File: src/rtl/if_id_queue.sv
// ---------------------------------------------------------------------------
// if_id_queue
//
// Instruction queue between fetch and decode. Every instruction word that
// fetch loads is captured with its PC in a small circular FIFO. Decode drains
// the head through a valid/ready handshake, so a short decode stall does not
// immediately back-pressure fetch. A redirect (flush) empties the queue in a
// single cycle.
//
// Optional feature macro: IFQ_STALL_COUNT_EN adds a saturating 16-bit counter
// of cycles in which fetch presented an instruction to a full queue.
//
// Ports
//   clk                     single clock, rising edge
//   rst_n                   asynchronous active-low reset
//   enq_valid/pc/instr      fetch-side entry
//   enq_ready               queue not full (fetch stall = ~enq_ready)
//   deq_valid/pc/instr      head entry (zeros, i.e. a NOP, when empty)
//   deq_ready               decode consumes the head
//   flush                   redirect: drop everything, including this cycle's enq
//   count                   occupancy, 0..DEPTH
//   full_stall_count_reset  clear stall counter (macro only)
//   full_stall_count        stall counter (macro only)
// ---------------------------------------------------------------------------
module if_id_queue #(
    parameter int DEPTH = 4
) (
    input  logic                       clk,
    input  logic                       rst_n,
    input  logic                       enq_valid,
    input  logic [15:0]                enq_pc,
    input  logic [15:0]                enq_instr,
    output logic                       enq_ready,
    output logic                       deq_valid,
    output logic [15:0]                deq_pc,
    output logic [15:0]                deq_instr,
    input  logic                       deq_ready,
    input  logic                       flush,
`ifdef IFQ_STALL_COUNT_EN
    input  logic                       full_stall_count_reset,
    output logic [15:0]                full_stall_count,
`endif
    output logic [$clog2(DEPTH+1)-1:0] count
);

    localparam int AW = $clog2(DEPTH);
    localparam int CW = $clog2(DEPTH+1);
    localparam logic [AW:0] PTR_ONE = 1;

    // Pointers carry one extra wrap bit so full and empty are distinguishable.
    logic [AW:0] head_reg, head_next;
    logic [AW:0] tail_reg, tail_next;

    logic        empty;
    logic        full;
    logic        enq_fire;
    logic        deq_fire;
    logic [31:0] entry_arr [DEPTH];

    assign empty     = (head_reg == tail_reg);
    assign full      = (head_reg[AW-1:0] == tail_reg[AW-1:0]) &&
                       (head_reg[AW] != tail_reg[AW]);
    assign enq_ready = ~full;
    assign deq_valid = ~empty;
    // For a power-of-two depth the pointer difference is the occupancy.
    assign count     = CW'(tail_reg - head_reg);

    // Readiness comes from registered state only, so a same-cycle dequeue
    // never frees a slot for a same-cycle enqueue.
    assign enq_fire  = enq_valid & enq_ready & ~flush;
    assign deq_fire  = deq_valid & deq_ready & ~flush;

    always_comb begin
        head_next = head_reg;
        tail_next = tail_reg;
        if (flush) begin
            head_next = '0;
            tail_next = '0;
        end else begin
            if (enq_fire) tail_next = tail_reg + PTR_ONE;
            if (deq_fire) head_next = head_reg + PTR_ONE;
        end
    end

    always_ff @(posedge clk or negedge rst_n) begin
        if (!rst_n) begin
            head_reg <= '0;
            tail_reg <= '0;
        end else begin
            head_reg <= head_next;
            tail_reg <= tail_next;
        end
    end

    // Entry storage: contents need no reset, validity comes from the pointers.
    genvar gi;
    generate
        for (gi = 0; gi < DEPTH; gi++) begin : g_entry
            logic [31:0] entry_reg;
            always_ff @(posedge clk) begin
                if (enq_fire && (tail_reg[AW-1:0] == AW'(gi)))
                    entry_reg <= {enq_pc, enq_instr};
            end
            assign entry_arr[gi] = entry_reg;
        end
    endgenerate

    // Empty queue presents an all-zero word (BR never == NOP) to decode.
    assign {deq_pc, deq_instr} = deq_valid ? entry_arr[head_reg[AW-1:0]] : 32'h0;

`ifdef IFQ_STALL_COUNT_EN
    logic [15:0] stall_cnt_reg, stall_cnt_next;

    always_comb begin
        stall_cnt_next = stall_cnt_reg;
        if (full_stall_count_reset)
            stall_cnt_next = 16'h0000;
        else if (enq_valid && !enq_ready && !flush && (stall_cnt_reg != 16'hFFFF))
            stall_cnt_next = stall_cnt_reg + 16'h0001;
    end

    always_ff @(posedge clk or negedge rst_n) begin
        if (!rst_n) stall_cnt_reg <= 16'h0000;
        else        stall_cnt_reg <= stall_cnt_next;
    end

    assign full_stall_count = stall_cnt_reg;
`endif

endmodule

File: config.mk
export PLATFORM = ihp-sg13g2
export DESIGN_NAME = if_id_queue
export DESIGN_NICKNAME = d
export VERILOG_FILES = /design/src/rtl/if_id_queue.sv
export SDC_FILE = /design/constraint.sdc
export NUM_CORES = 1
export LEC_CHECK = 0
export BUFFER_PORTS_ARGS = -buffer_cell sg13g2_buf_2
export CAP_MARGIN = 40
export CORE_MARGIN = 24
export CORE_UTILIZATION = 29
export DETAILED_ROUTE_END_ITERATION = 12
export GPL_TIMING_DRIVEN = 0
export MAX_ROUTING_LAYER = Metal4
export RECOVER_POWER = 50
export SYNTH_ARGS = -nofsm -noshare
export SYNTH_HDL_FRONTEND = slang
export SYNTH_SLANG_ARGS = --single-unit
File: constraint.sdc
create_clock -name clk -period 1.2 [get_ports clk]
set_input_delay 0.18 -clock clk [delete_from_list [all_inputs] [get_ports clk]]
set_output_delay 0.18 -clock clk [all_outputs]
set_load 0.05 [all_outputs]
==> metrics.md, run 1 <==
| Metric | Value |
|---|---|
| Core Area | ~0.039 sq mm |
| Die Wd | between 200 and 250 microns |
| Row count | 52 |
| Maxcap violations | 0 |
| H-tree levels | 5 |
| Synth area leaders | dfrbpq_1 57%, mux2_1 20%, mux4_1 11% |
| Routed len/inst | 30.5 microns |
| Skew-Pair Late Insertion Delay | roughly 380 ps |
| Worst-case vdd ir drop | 13.7 mV |
| Switching pwr | between 3000 and 4000 uW |
| Final Max Slew Viols | 0 |
| CP most frequent cell | buf_8 |
| CTS tree | done |
| Startpoint Class | flip-flop |
| DR top layer | Metal4 |
| Root Driver | buf_8 |
| Vias | 4073 |
| Failing checks | max-fanout violations, negative setup slack |
| Worst EP arrival | 1380 ps |
| Critical setup path kind | reg -> out |
| First-pass DRT Iterations | 4 |
| Slew headroom | 0.928 |
| DR vias/cell | 5.35 |
| Max Clock Freq | around 0.64 GHz |
| Tcrit/Tclk final | 1.30 |
| Leakage | about 1.6 uW |
| # DRC | 0 |
| Cell breakdown of the critical path | buf_16 -> xor2_1 -> nor3_2 -> inv_4 -> buf_1 -> buf_8 -> and2_2 -> buf_8 |
| Post-Syn Area | 0.0116 sq mm |
| Synthesized netlist cell count | ~420 |
| I/O Buffers | 71 |
| Placer congestion estimate | slightly above 0.6 |
| Routed Wire Length | between 20 and 25 mm |
| Critical Path RT | ~1000 ps |
| Core Util, Final | 0.448 |
| Reg power frac | 0.459 |
| GRT overflow | 0 |
| Combinational power share | 0.230 |
| Flip-flop and latch count after synthesis | ~130 |
| Hold Crit Depth | 2 |
| Setup TNS | -34550 ps |
| Tap cells | 0 |
| Min-delay src | enq_instr[0] |
| Seq/Total Area, Yosys | 0.567 |
| Metal2 Wirelength | 12.8 mm |
| Buffers plus inverters on the worst setup path | 5 |
| Layout Cells excl Fill | 761 |
| Placed Cells | roughly 640 |
| Post-route ant nets | 0 |
| Hold EP | g_entry[1].entry_reg[0] |
| Distinct cells, synth | 26 |
| Internal power | 14400 uW |
| Die area | about 0.061 sq mm |
| Reg2Reg Depth | 15 |
| Total Routing Usage GR | 0.0694 |
| Dominant synthesized flop cell | dfrbpq_1 |
| Initial antenna violation count | 0 |
| Clk_skew | between 20 and 25 ps |
| First-pass GRT wire length | roughly 34 mm |
| Reg2reg setup slack | -300 ps |
| DRT iter0 DRCs | 164 |
| Clock Sinks | between 100 and 150 |
| Tightest Hold Check Type | in -> reg |
| Sw Ratio | 0.205 |
| Worst setup margin | -356 ps |
| Kind of end point of the critical path | output port |
| Initial Util | 0.295 |
| Number of global-route vias before repair | 4492 |
| Routed wl Metal4 | ~110 microns |
| Least-Margin Pin Slew | 180 ps |
| # IOs | 74 |
| Pwr Total | ~18000 uW |
| Metal3 WL | 10.3 mm |
| Min cycle time layout | around 1600 ps |
| Max-fanout violation count | 1 |
| Top-count cell post-synth | dfrbpq_1 |
| Pin count of the biggest net entering global routing | 17 |
| RSZ-0062 raised after global routing | true |
| Power per cell area | just over 1000 mW/mm^2 |
| Pre-CTS WS | -815 ps |
| Clock Tree Buf Depth | 3 |
| Largest fanout on the critical path | 7 |
| Mean Syn Cell Area | about 28 sq um |
| Share of the synthesized area in the top cell type | 0.567 |
| Height of the die | roughly 250 microns |
| Worst-path clk slew | 30 ps |
| Final-layout fill cell count | around 2200 |
| Reg2Reg Launch Point | head_reg[1] |
| Largest stage delay on the critical path | 200 ps |
| Crit-path slowest cell | dfrbpq_2 |
| Post-synth top cells | 134 x dfrbpq_1, 128 x mux2_1, 33 x and2_1 |
| Post-DP HPWL | approximately 16 mm |
| Area leader, netlist | dfrbpq_1 |
| Nets | roughly 800 |
| Area Growth Syn to Fin | 51.7% |
| Max reg flops | approximately 130 |
| CP delay by family, top | buffers and inverters |
| Diode count | 0 |
| Yosys Warn Count | 1 |
| CTS buffer count | 49 |
| Crit Reg-Reg Endpoint | tail_reg[2] |
| Share of cells above drive strength 1 | 0.306 |
| Run status | complete, but fails checks |
| Clock power share | 0.312 |
| Hold Fails Final Rpt | 0 |
| Crit. path cell count | 8 |
| Setup Viol. Count Final | roughly 170 |
[worst max-delay path by stage]
stage                      startpoint            end
final                     head_reg[1]   deq_instr[0]
after global routing      tail_reg[0]   deq_instr[0]
after CTS                 tail_reg[0]  deq_instr[14]
after detailed placement  head_reg[0]  deq_instr[14]
after global placement    head_reg[0]  deq_instr[14]
after floorplan           tail_reg[0]     deq_pc[10]
[power by group through the flow]
stage,logic [uW],clock network [uW],registers [uW]
after floorplan,2320,0,8190
after global placement,2910,0,8340
after detailed placement,2990,0,8370
after CTS,3940,5720,8330
after global routing,4420,5990,8430
final,4170,5650,8320
[final cells by class]
cell class | instances | area, sq um | share of cell area
plain buffers | 29 | 804 | 0.0458
clock buffers | 49 | 1500 | 0.0856
clock inverters | 6 | 32.7 | 0.00186
multi-input cells | 241 | 4410 | 0.251
inverters | 7 | 49.0 | 0.00279
tie cells | 128 | 929 | 0.0529
repair buffers | 167 | 3270 | 0.186
flip-flops and latches | 134 | 6580 | 0.374
[cells by family after synthesis]
group,after synthesis,synth area share
xor gates and xnor gates,7,0.00877
DFF,134,0.567
muxes,160,0.306
other,1,0.000627
buffers and inverters,39,0.0586
AOI/OAI and AO/OA,15,0.0122
and+or+nand+nor,59,0.0472
[through the flow]
stage	area [sq um]	hold WS (ps)
finish	17600	17.0
CTS	16200	0.0178
floorplan	12600	277
global placement	13200	308
detailed placement	13400	310
global route	17600	-51.8
[layer usage]
metal	global-route usage	vias to the layer above
Metal1	-	2216
Metal2	0.120	1834
Metal3	0.0838	23
Metal4	0.000351	0
Metal5	-	-
[cells in the final DEF, fill, tap and decap left out, types with 5 or more instances in the layout]
master	instances
xnor2_1	5
nand3_1	5
tiehi	128
inv_1	11
a21oi_1	6
mux2_1	128
dfrbpq_1	128
buf_4	5
buf_2	37
buf_8	90
dlygate4sd3_1	10
mux4_1	32
dfrbpq_2	6
buf_16	56
and2_2	32
buf_1	47
o21ai_1	5
[timing repair]
action	in CTS	in global routing
endpoints found under the setup margin	166	168
resized for setup	158	68
setup buffers	29	42
hold buffers	6	4
pin swaps	12	12
endpoints found under the hold margin	7	5
No activity file was read; power rests on OpenSTA's default activity.
==> inputs of run 2 (changes only) <==
--- a/config.mk
+++ b/config.mk
@@ -5,6 +5,7 @@
 export SDC_FILE = /design/constraint.sdc
 export NUM_CORES = 1
 export LEC_CHECK = 0
+export ABC_AREA = 1
 export BUFFER_PORTS_ARGS = -buffer_cell sg13g2_buf_2
 export CAP_MARGIN = 40
 export CORE_MARGIN = 24
==> metrics.md, run 2 <==
| Metric | Value |
|---|---|
| Run status | complete, but fails checks |
| Failing checks | max-fanout violations, negative setup slack |
| Dominant synthesized flop cell | dfrbpq_1 |
| Max-fanout violation count | 1 (unchanged) |
| Die Wd | 259 microns (+4.4%) |
| Yosys Warn Count | 1 (unchanged) |
| Worst EP arrival | 1470 ps (+90 ps) |
| Number of global-route vias before repair | 7100 (+58%) |
| Top-count cell post-synth | nand2_1 |
| Slew headroom | 0.896 (-0.0325) |
| Vias | 7077 (+74%) |
| First-pass DRT Iterations | 4 (unchanged) |
| Placer congestion estimate | 0.588 (-5.4%) |
| Flip-flop and latch count after synthesis | 134 (unchanged) |
| XOR/XNOR Fraction of Synth Area | 0.00790 (-0.000876) |
| Routed len/inst | 31.1 microns (+2.1%) |
| Area Growth Syn to Fin | 65.7% |
| Synthesized netlist cell count | 831 (+100%) |
| Final Max Slew Viols | 0 (unchanged) |
| Finished Cell Area | 0.0213 sq mm (+21%) |
| Worst setup margin | -449 ps (-93.7 ps) |
| Startpoint Class | flip-flop |
| Largest fanout on the critical path | 8 (+1) |
| Min cycle time layout | 1650 ps (+93.7 ps) |
| Post-DP HPWL | 24.1 mm (+47%) |
| Core Area | 0.0437 sq mm (+11%) |
| Initial antenna violation count | 0 (unchanged) |
| Compound-Gate Fraction of Synth Area | 0.0938 (+0.0816) |
| RSZ-0062 raised after global routing | true |
| Routed Wire Length | 38.4 mm (+66%) |
| Die area | 0.0669 sq mm (+8.9%) |
| Root Driver | buf_8 |
| Largest stage delay on the critical path | 170 ps (-30 ps) |
| # DRC | 0 (unchanged) |
| Multi-input gate area | 0.00570 sq mm (+29%) |
| Clock Sinks | 134 (unchanged) |
| Row count | 55 (+5.8%) |
| Leakage | 1.66 uW (+6.7%) |
| Hold Worst Slack | 17.2 ps (+0.118 ps) |
| Pre-CTS WS | -723 ps (+91.8 ps) |
| GRT overflow | 0 (unchanged) |
| CTS tree | done |
| Core Util, Final | 0.488 (+0.0401) |
| CTS buffer count | 49 (unchanged) |
| Least-Margin Pin Slew | 261 ps (+81.5 ps) |
| Tap cells | 0 (unchanged) |
| Distinct cells, synth | 23 (-12%) |
| Crit-path slowest cell | dfrbpq_1 |
| First-pass GRT wire length | 52.7 mm (+54%) |
| Height of the die | 259 microns (+4.4%) |
| Worst-case vdd ir drop | 11.1 mV (-19%) |
| Initial Util | 0.294 (-0.000718) |
| Commonest non-fill, non-tap cell in the layout | nand2_2 |
| Seq/Total Area, Yosys | 0.510 (-0.0566) |
| Setup Viol. Count Final | 170 (+2.4%) |
| I/O Buffers | 73 (+2.8%) |
| Mux share of post-synthesis cell area | 0.0451 (-0.261) |
| Synth area leaders | dfrbpq_1 51%, nand2_1 13%, nand3_1 7.1% |
| Area leader, netlist | dfrbpq_1 |
| Kind of end point of the critical path | output port |
| Clock Tree Buf Depth | 3 (unchanged) |
| Tightest Hold Check Type | in -> reg |
| Total Routing Usage GR | 0.0975 (+0.0280) |
| Cell breakdown of the critical path | buf_4 -> xnor2_1 -> nand2_2 -> nor2_2 -> buf_2 -> buf_8 -> buf_16 -> nor2_2 -> buf_8 |
| Mean Syn Cell Area | 15.5 sq um (-45%) |
| Post-synth top cells | 232 x nand2_1, 134 x dfrbpq_1, 101 x nand3_1 |
| Skew-Pair Late Insertion Delay | 370 ps (about the same) |
| Clk_skew | 6.27 ps (-14.5 ps) |
| Tcrit/Tclk final | 1.37 (+0.0781) |
| Post-Syn Area | 0.0129 sq mm (+11%) |
| Post-route ant nets | 0 (unchanged) |
| Pin count of the biggest net entering global routing | 17 (unchanged) |
| Power per cell area | 871 mW/mm^2 (-16%) |
| Max Clock Freq | 0.606 GHz (-5.7%) |
| Diode count | 0 (unchanged) |
| Worst-path clk slew | 30 ps (about the same) |
| Max reg flops | 128 (unchanged) |
| DRT iter0 DRCs | 400 (+140%) |
| Nets | 1268 (+60%) |
| Post-Place Cell Area | 0.0149 sq mm (+11%) |
| Register area | 0.00657 sq mm (about the same) |
| # IOs | 74 (unchanged) |
| Critical Path RT | 1020 ps (about the same) |
| Setup TNS | -48350 ps (-13800 ps) |
| Critical setup path kind | reg -> out |
| Share of cells above drive strength 1 | 0.380 (+0.0741) |
| DR vias/cell | 5.73 (+7.0%) |
| Hold Fails Final Rpt | 0 (unchanged) |
| Most frequent cells in the layout | 144 x nand2_2, 129 x dfrbpq_1, 128 x tiehi |
| Post-synthesis simple-gate area fraction | 0.235 (+0.188) |
| Main combinational cell family by area after synthesis | simple AND/OR/NAND/NOR gates |
| Maxcap violations | 0 (unchanged) |
| Share of the synthesized area in the top cell type | 0.510 (-0.0566) |
| H-tree levels | 5 (unchanged) |
| Final-layout fill cell count | 2318 (+7.3%) |
==> run 2: final timing paths <==
check                                        start                 endpoint  slack (ps)  depth (start not counted)
setup reg to reg                       tail_reg[0]  g_entry[2].entry_reg[5]        -330                         15
setup / recovery                       tail_reg[0]             deq_instr[5]        -450                          9
hold reg to reg            g_entry[3].entry_reg[3]  g_entry[3].entry_reg[3]         280                          2
min in group asynchronous                    rst_n              tail_reg[1]         150                          1
hold / removal                        enq_instr[0]  g_entry[1].entry_reg[0]          20                          3
max in group asynchronous                    rst_n              tail_reg[2]        1030                          1
==> run 2: final cells by class <==
cell class / count / share of cell area
multi-input cells: 558 / 0.267
inverters: 74 / 0.0191
repair buffers: 229 / 0.220
flip-flops and latches: 134 / 0.308
plain buffers: 57 / 0.0694
clock inverters: 6 / 0.00153
tie cells: 128 / 0.0436
clock buffers: 50 / 0.0709
==> run 2: cells by family after synthesis <==
| kind of cell | after synthesis |
|---|---|
| compound gates | 133 |
| xor+xnor | 7 |
| buf+inv | 138 |
| flops | 134 |
| mux | 32 |
| other cells | 1 |
| simple gates | 386 |
==> run 2: timing repair <==
action / in CTS / in global routing
hold buffers: 29 / 3
gates cloned: 0 / 0
pin swaps: 42 / 35
setup buffers: 45 / 35
endpoints found under the setup margin: 171 / 171
resized for setup: 410 / 159
hold endpoints to repair: 74 / 3
==> run 2: stage by stage <==
step / total power [uW] / instances
finish: 18600 / 1236
global route: 19200 / 1236
CTS: 18000 / 1215
detailed placement: 10900 / 1087
global placement: 10700 / 1031
floorplan: 9900 / 958
==> run 2: critical path, delay by kind of cell (launching register included) <==
| kind | cells | cell delay (ps) |
|---|---|---|
| buf+inv | 5 | 520 |
| simple gates | 3 | 270 |
| flops | 1 | 170 |
| xor+xnor | 1 | 150 |
==> run 2: report_power, final <==
part	total (uW)	switching (uW)	internal, uW
clock network	5720	1750	3970
logic	4730	2290	2440
registers	8130	492	7630
total	18600	4530	14000
==> run 2: layer usage <==
layer,global-route usage,routed length (microns),vias to the layer above
Metal1,-,-,3479
Metal2,0.179,20500,3287
Metal3,0.105,15300,311
Metal4,0.00596,2630,0
Metal5,-,0,-
==> inputs of run 3 (changes only) <==
==> constraint.sdc (replaced) <==
create_clock -name clk -period 1.2 [get_ports clk]
set_input_delay 0.18 -clock clk [delete_from_list [all_inputs] [get_ports clk]]
set_output_delay 0.18 -clock clk [all_outputs]
set_load 0.01 [all_outputs]
==> metrics.md, run 3 (same netlist as run 2, synthesis figures left out) <==
| Metric | Value |
|---|---|
| Run status | complete, but fails checks |
| Failing checks | max-fanout violations, negative setup slack |
| GRT overflow | 0 (unchanged) |
| Skew-Pair Late Insertion Delay | 390 ps (+20 ps) |
| Routed wl Metal4 | 1.40 mm (-47%) |
| Root Driver | buf_8 |
| CTS tree | done |
| Initial antenna violation count | 0 (unchanged) |
| Worst setup margin | -492 ps (-42.6 ps) |
| Hold Crit Depth | 3 (unchanged) |
| Reg2Reg Depth | 13 (-2) |
| # DRC | 0 (unchanged) |
| H-tree levels | 5 (unchanged) |
| Post-DP HPWL | 24.1 mm (about the same) |
| Post-route ant nets | 0 (unchanged) |
| Final Max Slew Viols | 0 (unchanged) |
| Core Area | 0.0437 sq mm (unchanged) |
| Register area | 0.00657 sq mm (about the same) |
| Setup Viol. Count Final | 171 (+0.59%) |
| Metal3 WL | 14.4 mm (-5.7%) |
| Height of the die | 259 microns (unchanged) |
| Reg2Reg Launch Point | head_reg[1] |
| Post-Place Cell Area | 0.0149 sq mm (about the same) |
| Min cycle time layout | 1690 ps (+42.6 ps) |
| RSZ-0062 raised after global routing | true |
| Crit Reg-Reg Endpoint | g_entry[2].entry_reg[18] |
| # IOs | 74 (unchanged) |
| Critical Path Sink | count[2] |
| Tap cells | 0 (unchanged) |
| Setup TNS | -51620 ps (-3270 ps) |
| I/O Buffers | 73 (unchanged) |
| Nets | 1248 (-1.6%) |
| Slew headroom | 0.904 (+0.00803) |
| Max reg flops | 128 (unchanged) |
| Critical Path RT | 1020 ps (about the same) |
| CTS buffer count | 49 (unchanged) |
| Clock Tree Buf Depth | 3 (unchanged) |
| Die Wd | 259 microns (unchanged) |
| Critical setup path kind | reg -> out |
| Initial Util | 0.294 (unchanged) |
| Routed Wire Length | 35.6 mm (-7.5%) |
| Diode count | 0 (unchanged) |
| Pin count of the biggest net entering global routing | 17 (unchanged) |
| Worst-path clk slew | 30 ps (about the same) |
| Metal2 Wirelength | 19.8 mm (-3.8%) |
| Clock Sinks | 134 (unchanged) |
| Hold Worst Slack | 10.0 ps (-7.11 ps) |
| Share of cells above drive strength 1 | 0.389 (+0.00904) |
| Placed Cells | 1087 (unchanged) |
| Clk_skew | 24.8 ps (+18.6 ps) |
| CP startpoint | head_reg[1] |
| Routed len/inst | 29.3 microns (-5.9%) |
| Final-layout fill cell count | 2451 (+5.7%) |
| Placer congestion estimate | 0.588 (about the same) |
| Finished Cell Area | 0.0202 sq mm (-5.2%) |
| Number of global-route vias before repair | 6775 (-4.6%) |
| Vias | 6758 (-4.5%) |
| Max-fanout violation count | 1 (unchanged) |
| Least-Margin Pin Slew | 241 ps (-20.1 ps) |
| Max Clock Freq | 0.591 GHz (-2.5%) |
| Leakage | 1.68 uW (+1.5%) |
| Row count | 55 (unchanged) |
| Total Routing Usage GR | 0.0909 (-0.00654) |
| Layout Cells excl Fill | 1215 (-1.7%) |
| Maxcap violations | 0 (unchanged) |
| Tightest Hold Check Type | in -> reg |
| First-pass DRT Iterations | 4 (unchanged) |
| Hold Fails Final Rpt | 0 (unchanged) |
| Die area | 0.0669 sq mm (unchanged) |
| Tcrit/Tclk final | 1.41 (+0.0355) |
| Startpoint Class | flip-flop |
| Multi-input gate area | 0.00575 sq mm (+0.80%) |
| DRT iter0 DRCs | 405 (+1.3%) |
| Power per cell area | 869 mW/mm^2 (-0.30%) |
| Reg2reg setup slack | -360 ps (-30 ps) |
| Commonest non-fill, non-tap cell in the layout | nand2_2 |
| DR vias/cell | 5.56 (-2.9%) |
| First-pass GRT wire length | 49.1 mm (-6.9%) |
| Worst EP arrival | 1510 ps (+40 ps) |
| Worst-case vdd ir drop | 13.4 mV (+20%) |
| Kind of end point of the critical path | output port |
| Largest fanout on the critical path | 8 (unchanged) |
| Area Growth Syn to Fin | 57.1% |
| DR top layer | Metal4 |
| Most frequent cells in the layout | 174 x nand2_2, 130 x dfrbpq_1, 128 x tiehi |
| Pwr Total | 17600 uW (-5.5%) |
run 3: cell types whose count changed in the layout (fill, tap and decap cells not counted), moves of 9 or more:
cell	delta
a21oi_1	+9
a21oi_2	-9
buf_16	-14
buf_2	+36
buf_8	-31
nand2_1	-30
nand2_2	+30
run 3: worst max-delay path, cell delays in order (launching register included):
cell and delay, ps:
dfrbpq_2 210, buf_16 80, xnor2_1 170, buf_2 150, nor2b_1 130, a21oi_1 90, xnor2_1 170, buf_2 140
run 3: worst min-delay path by stage:
stage / startpoint / end
floorplan: flush / head_reg[0]
global placement: g_entry[2].entry_reg[28] / g_entry[2].entry_reg[28]
detailed placement: g_entry[2].entry_reg[14] / g_entry[2].entry_reg[14]
CTS: enq_instr[2] / g_entry[3].entry_reg[2]
global route: enq_pc[15] / g_entry[2].entry_reg[31]
finish: enq_pc[11] / g_entry[1].entry_reg[27]
run 3: where the power goes:
| group | switching (uW) | internal (uW) |
|---|---|---|
| registers | 496 | 7630 |
| logic | 1740 | 1980 |
| clock network | 1740 | 3970 |
run 3: final cells by class:
class / count / share of cell area
Tie cell: 128 / 0.0460
Clock buffer: 49 / 0.0744
Multi-Input combinational cell: 558 / 0.284
Inverter: 74 / 0.0203
Buffer: 58 / 0.0685
Clock inverter: 6 / 0.00162
Timing Repair Buffer: 208 / 0.180
Sequential cell: 134 / 0.325
run 3: what timing repair did:
item                       4_1_cts  5_1_grt
setup endpoints to repair      171      171
pin swaps                       28       32
hold buffers                    28        3
setup buffers                   31       29
resized for setup              230      237
hold endpoints to repair        77        3
run 3: metrics by stage:
step            util  setup WS, ps
6_report       0.462          -492
5_1_grt        0.462          -610
4_1_cts        0.425          -360
3_5_place_dp   0.340          -787
3_3_place_gp   0.331          -177
2_1_floorplan      -          75.9
run 3: per-layer routing:
layer | vias up | global-route usage
Metal5 | - | -
Metal4 | 0 | 0.000327
Metal3 | 211 | 0.102
Metal2 | 3109 | 0.167
Metal1 | 3438 | -
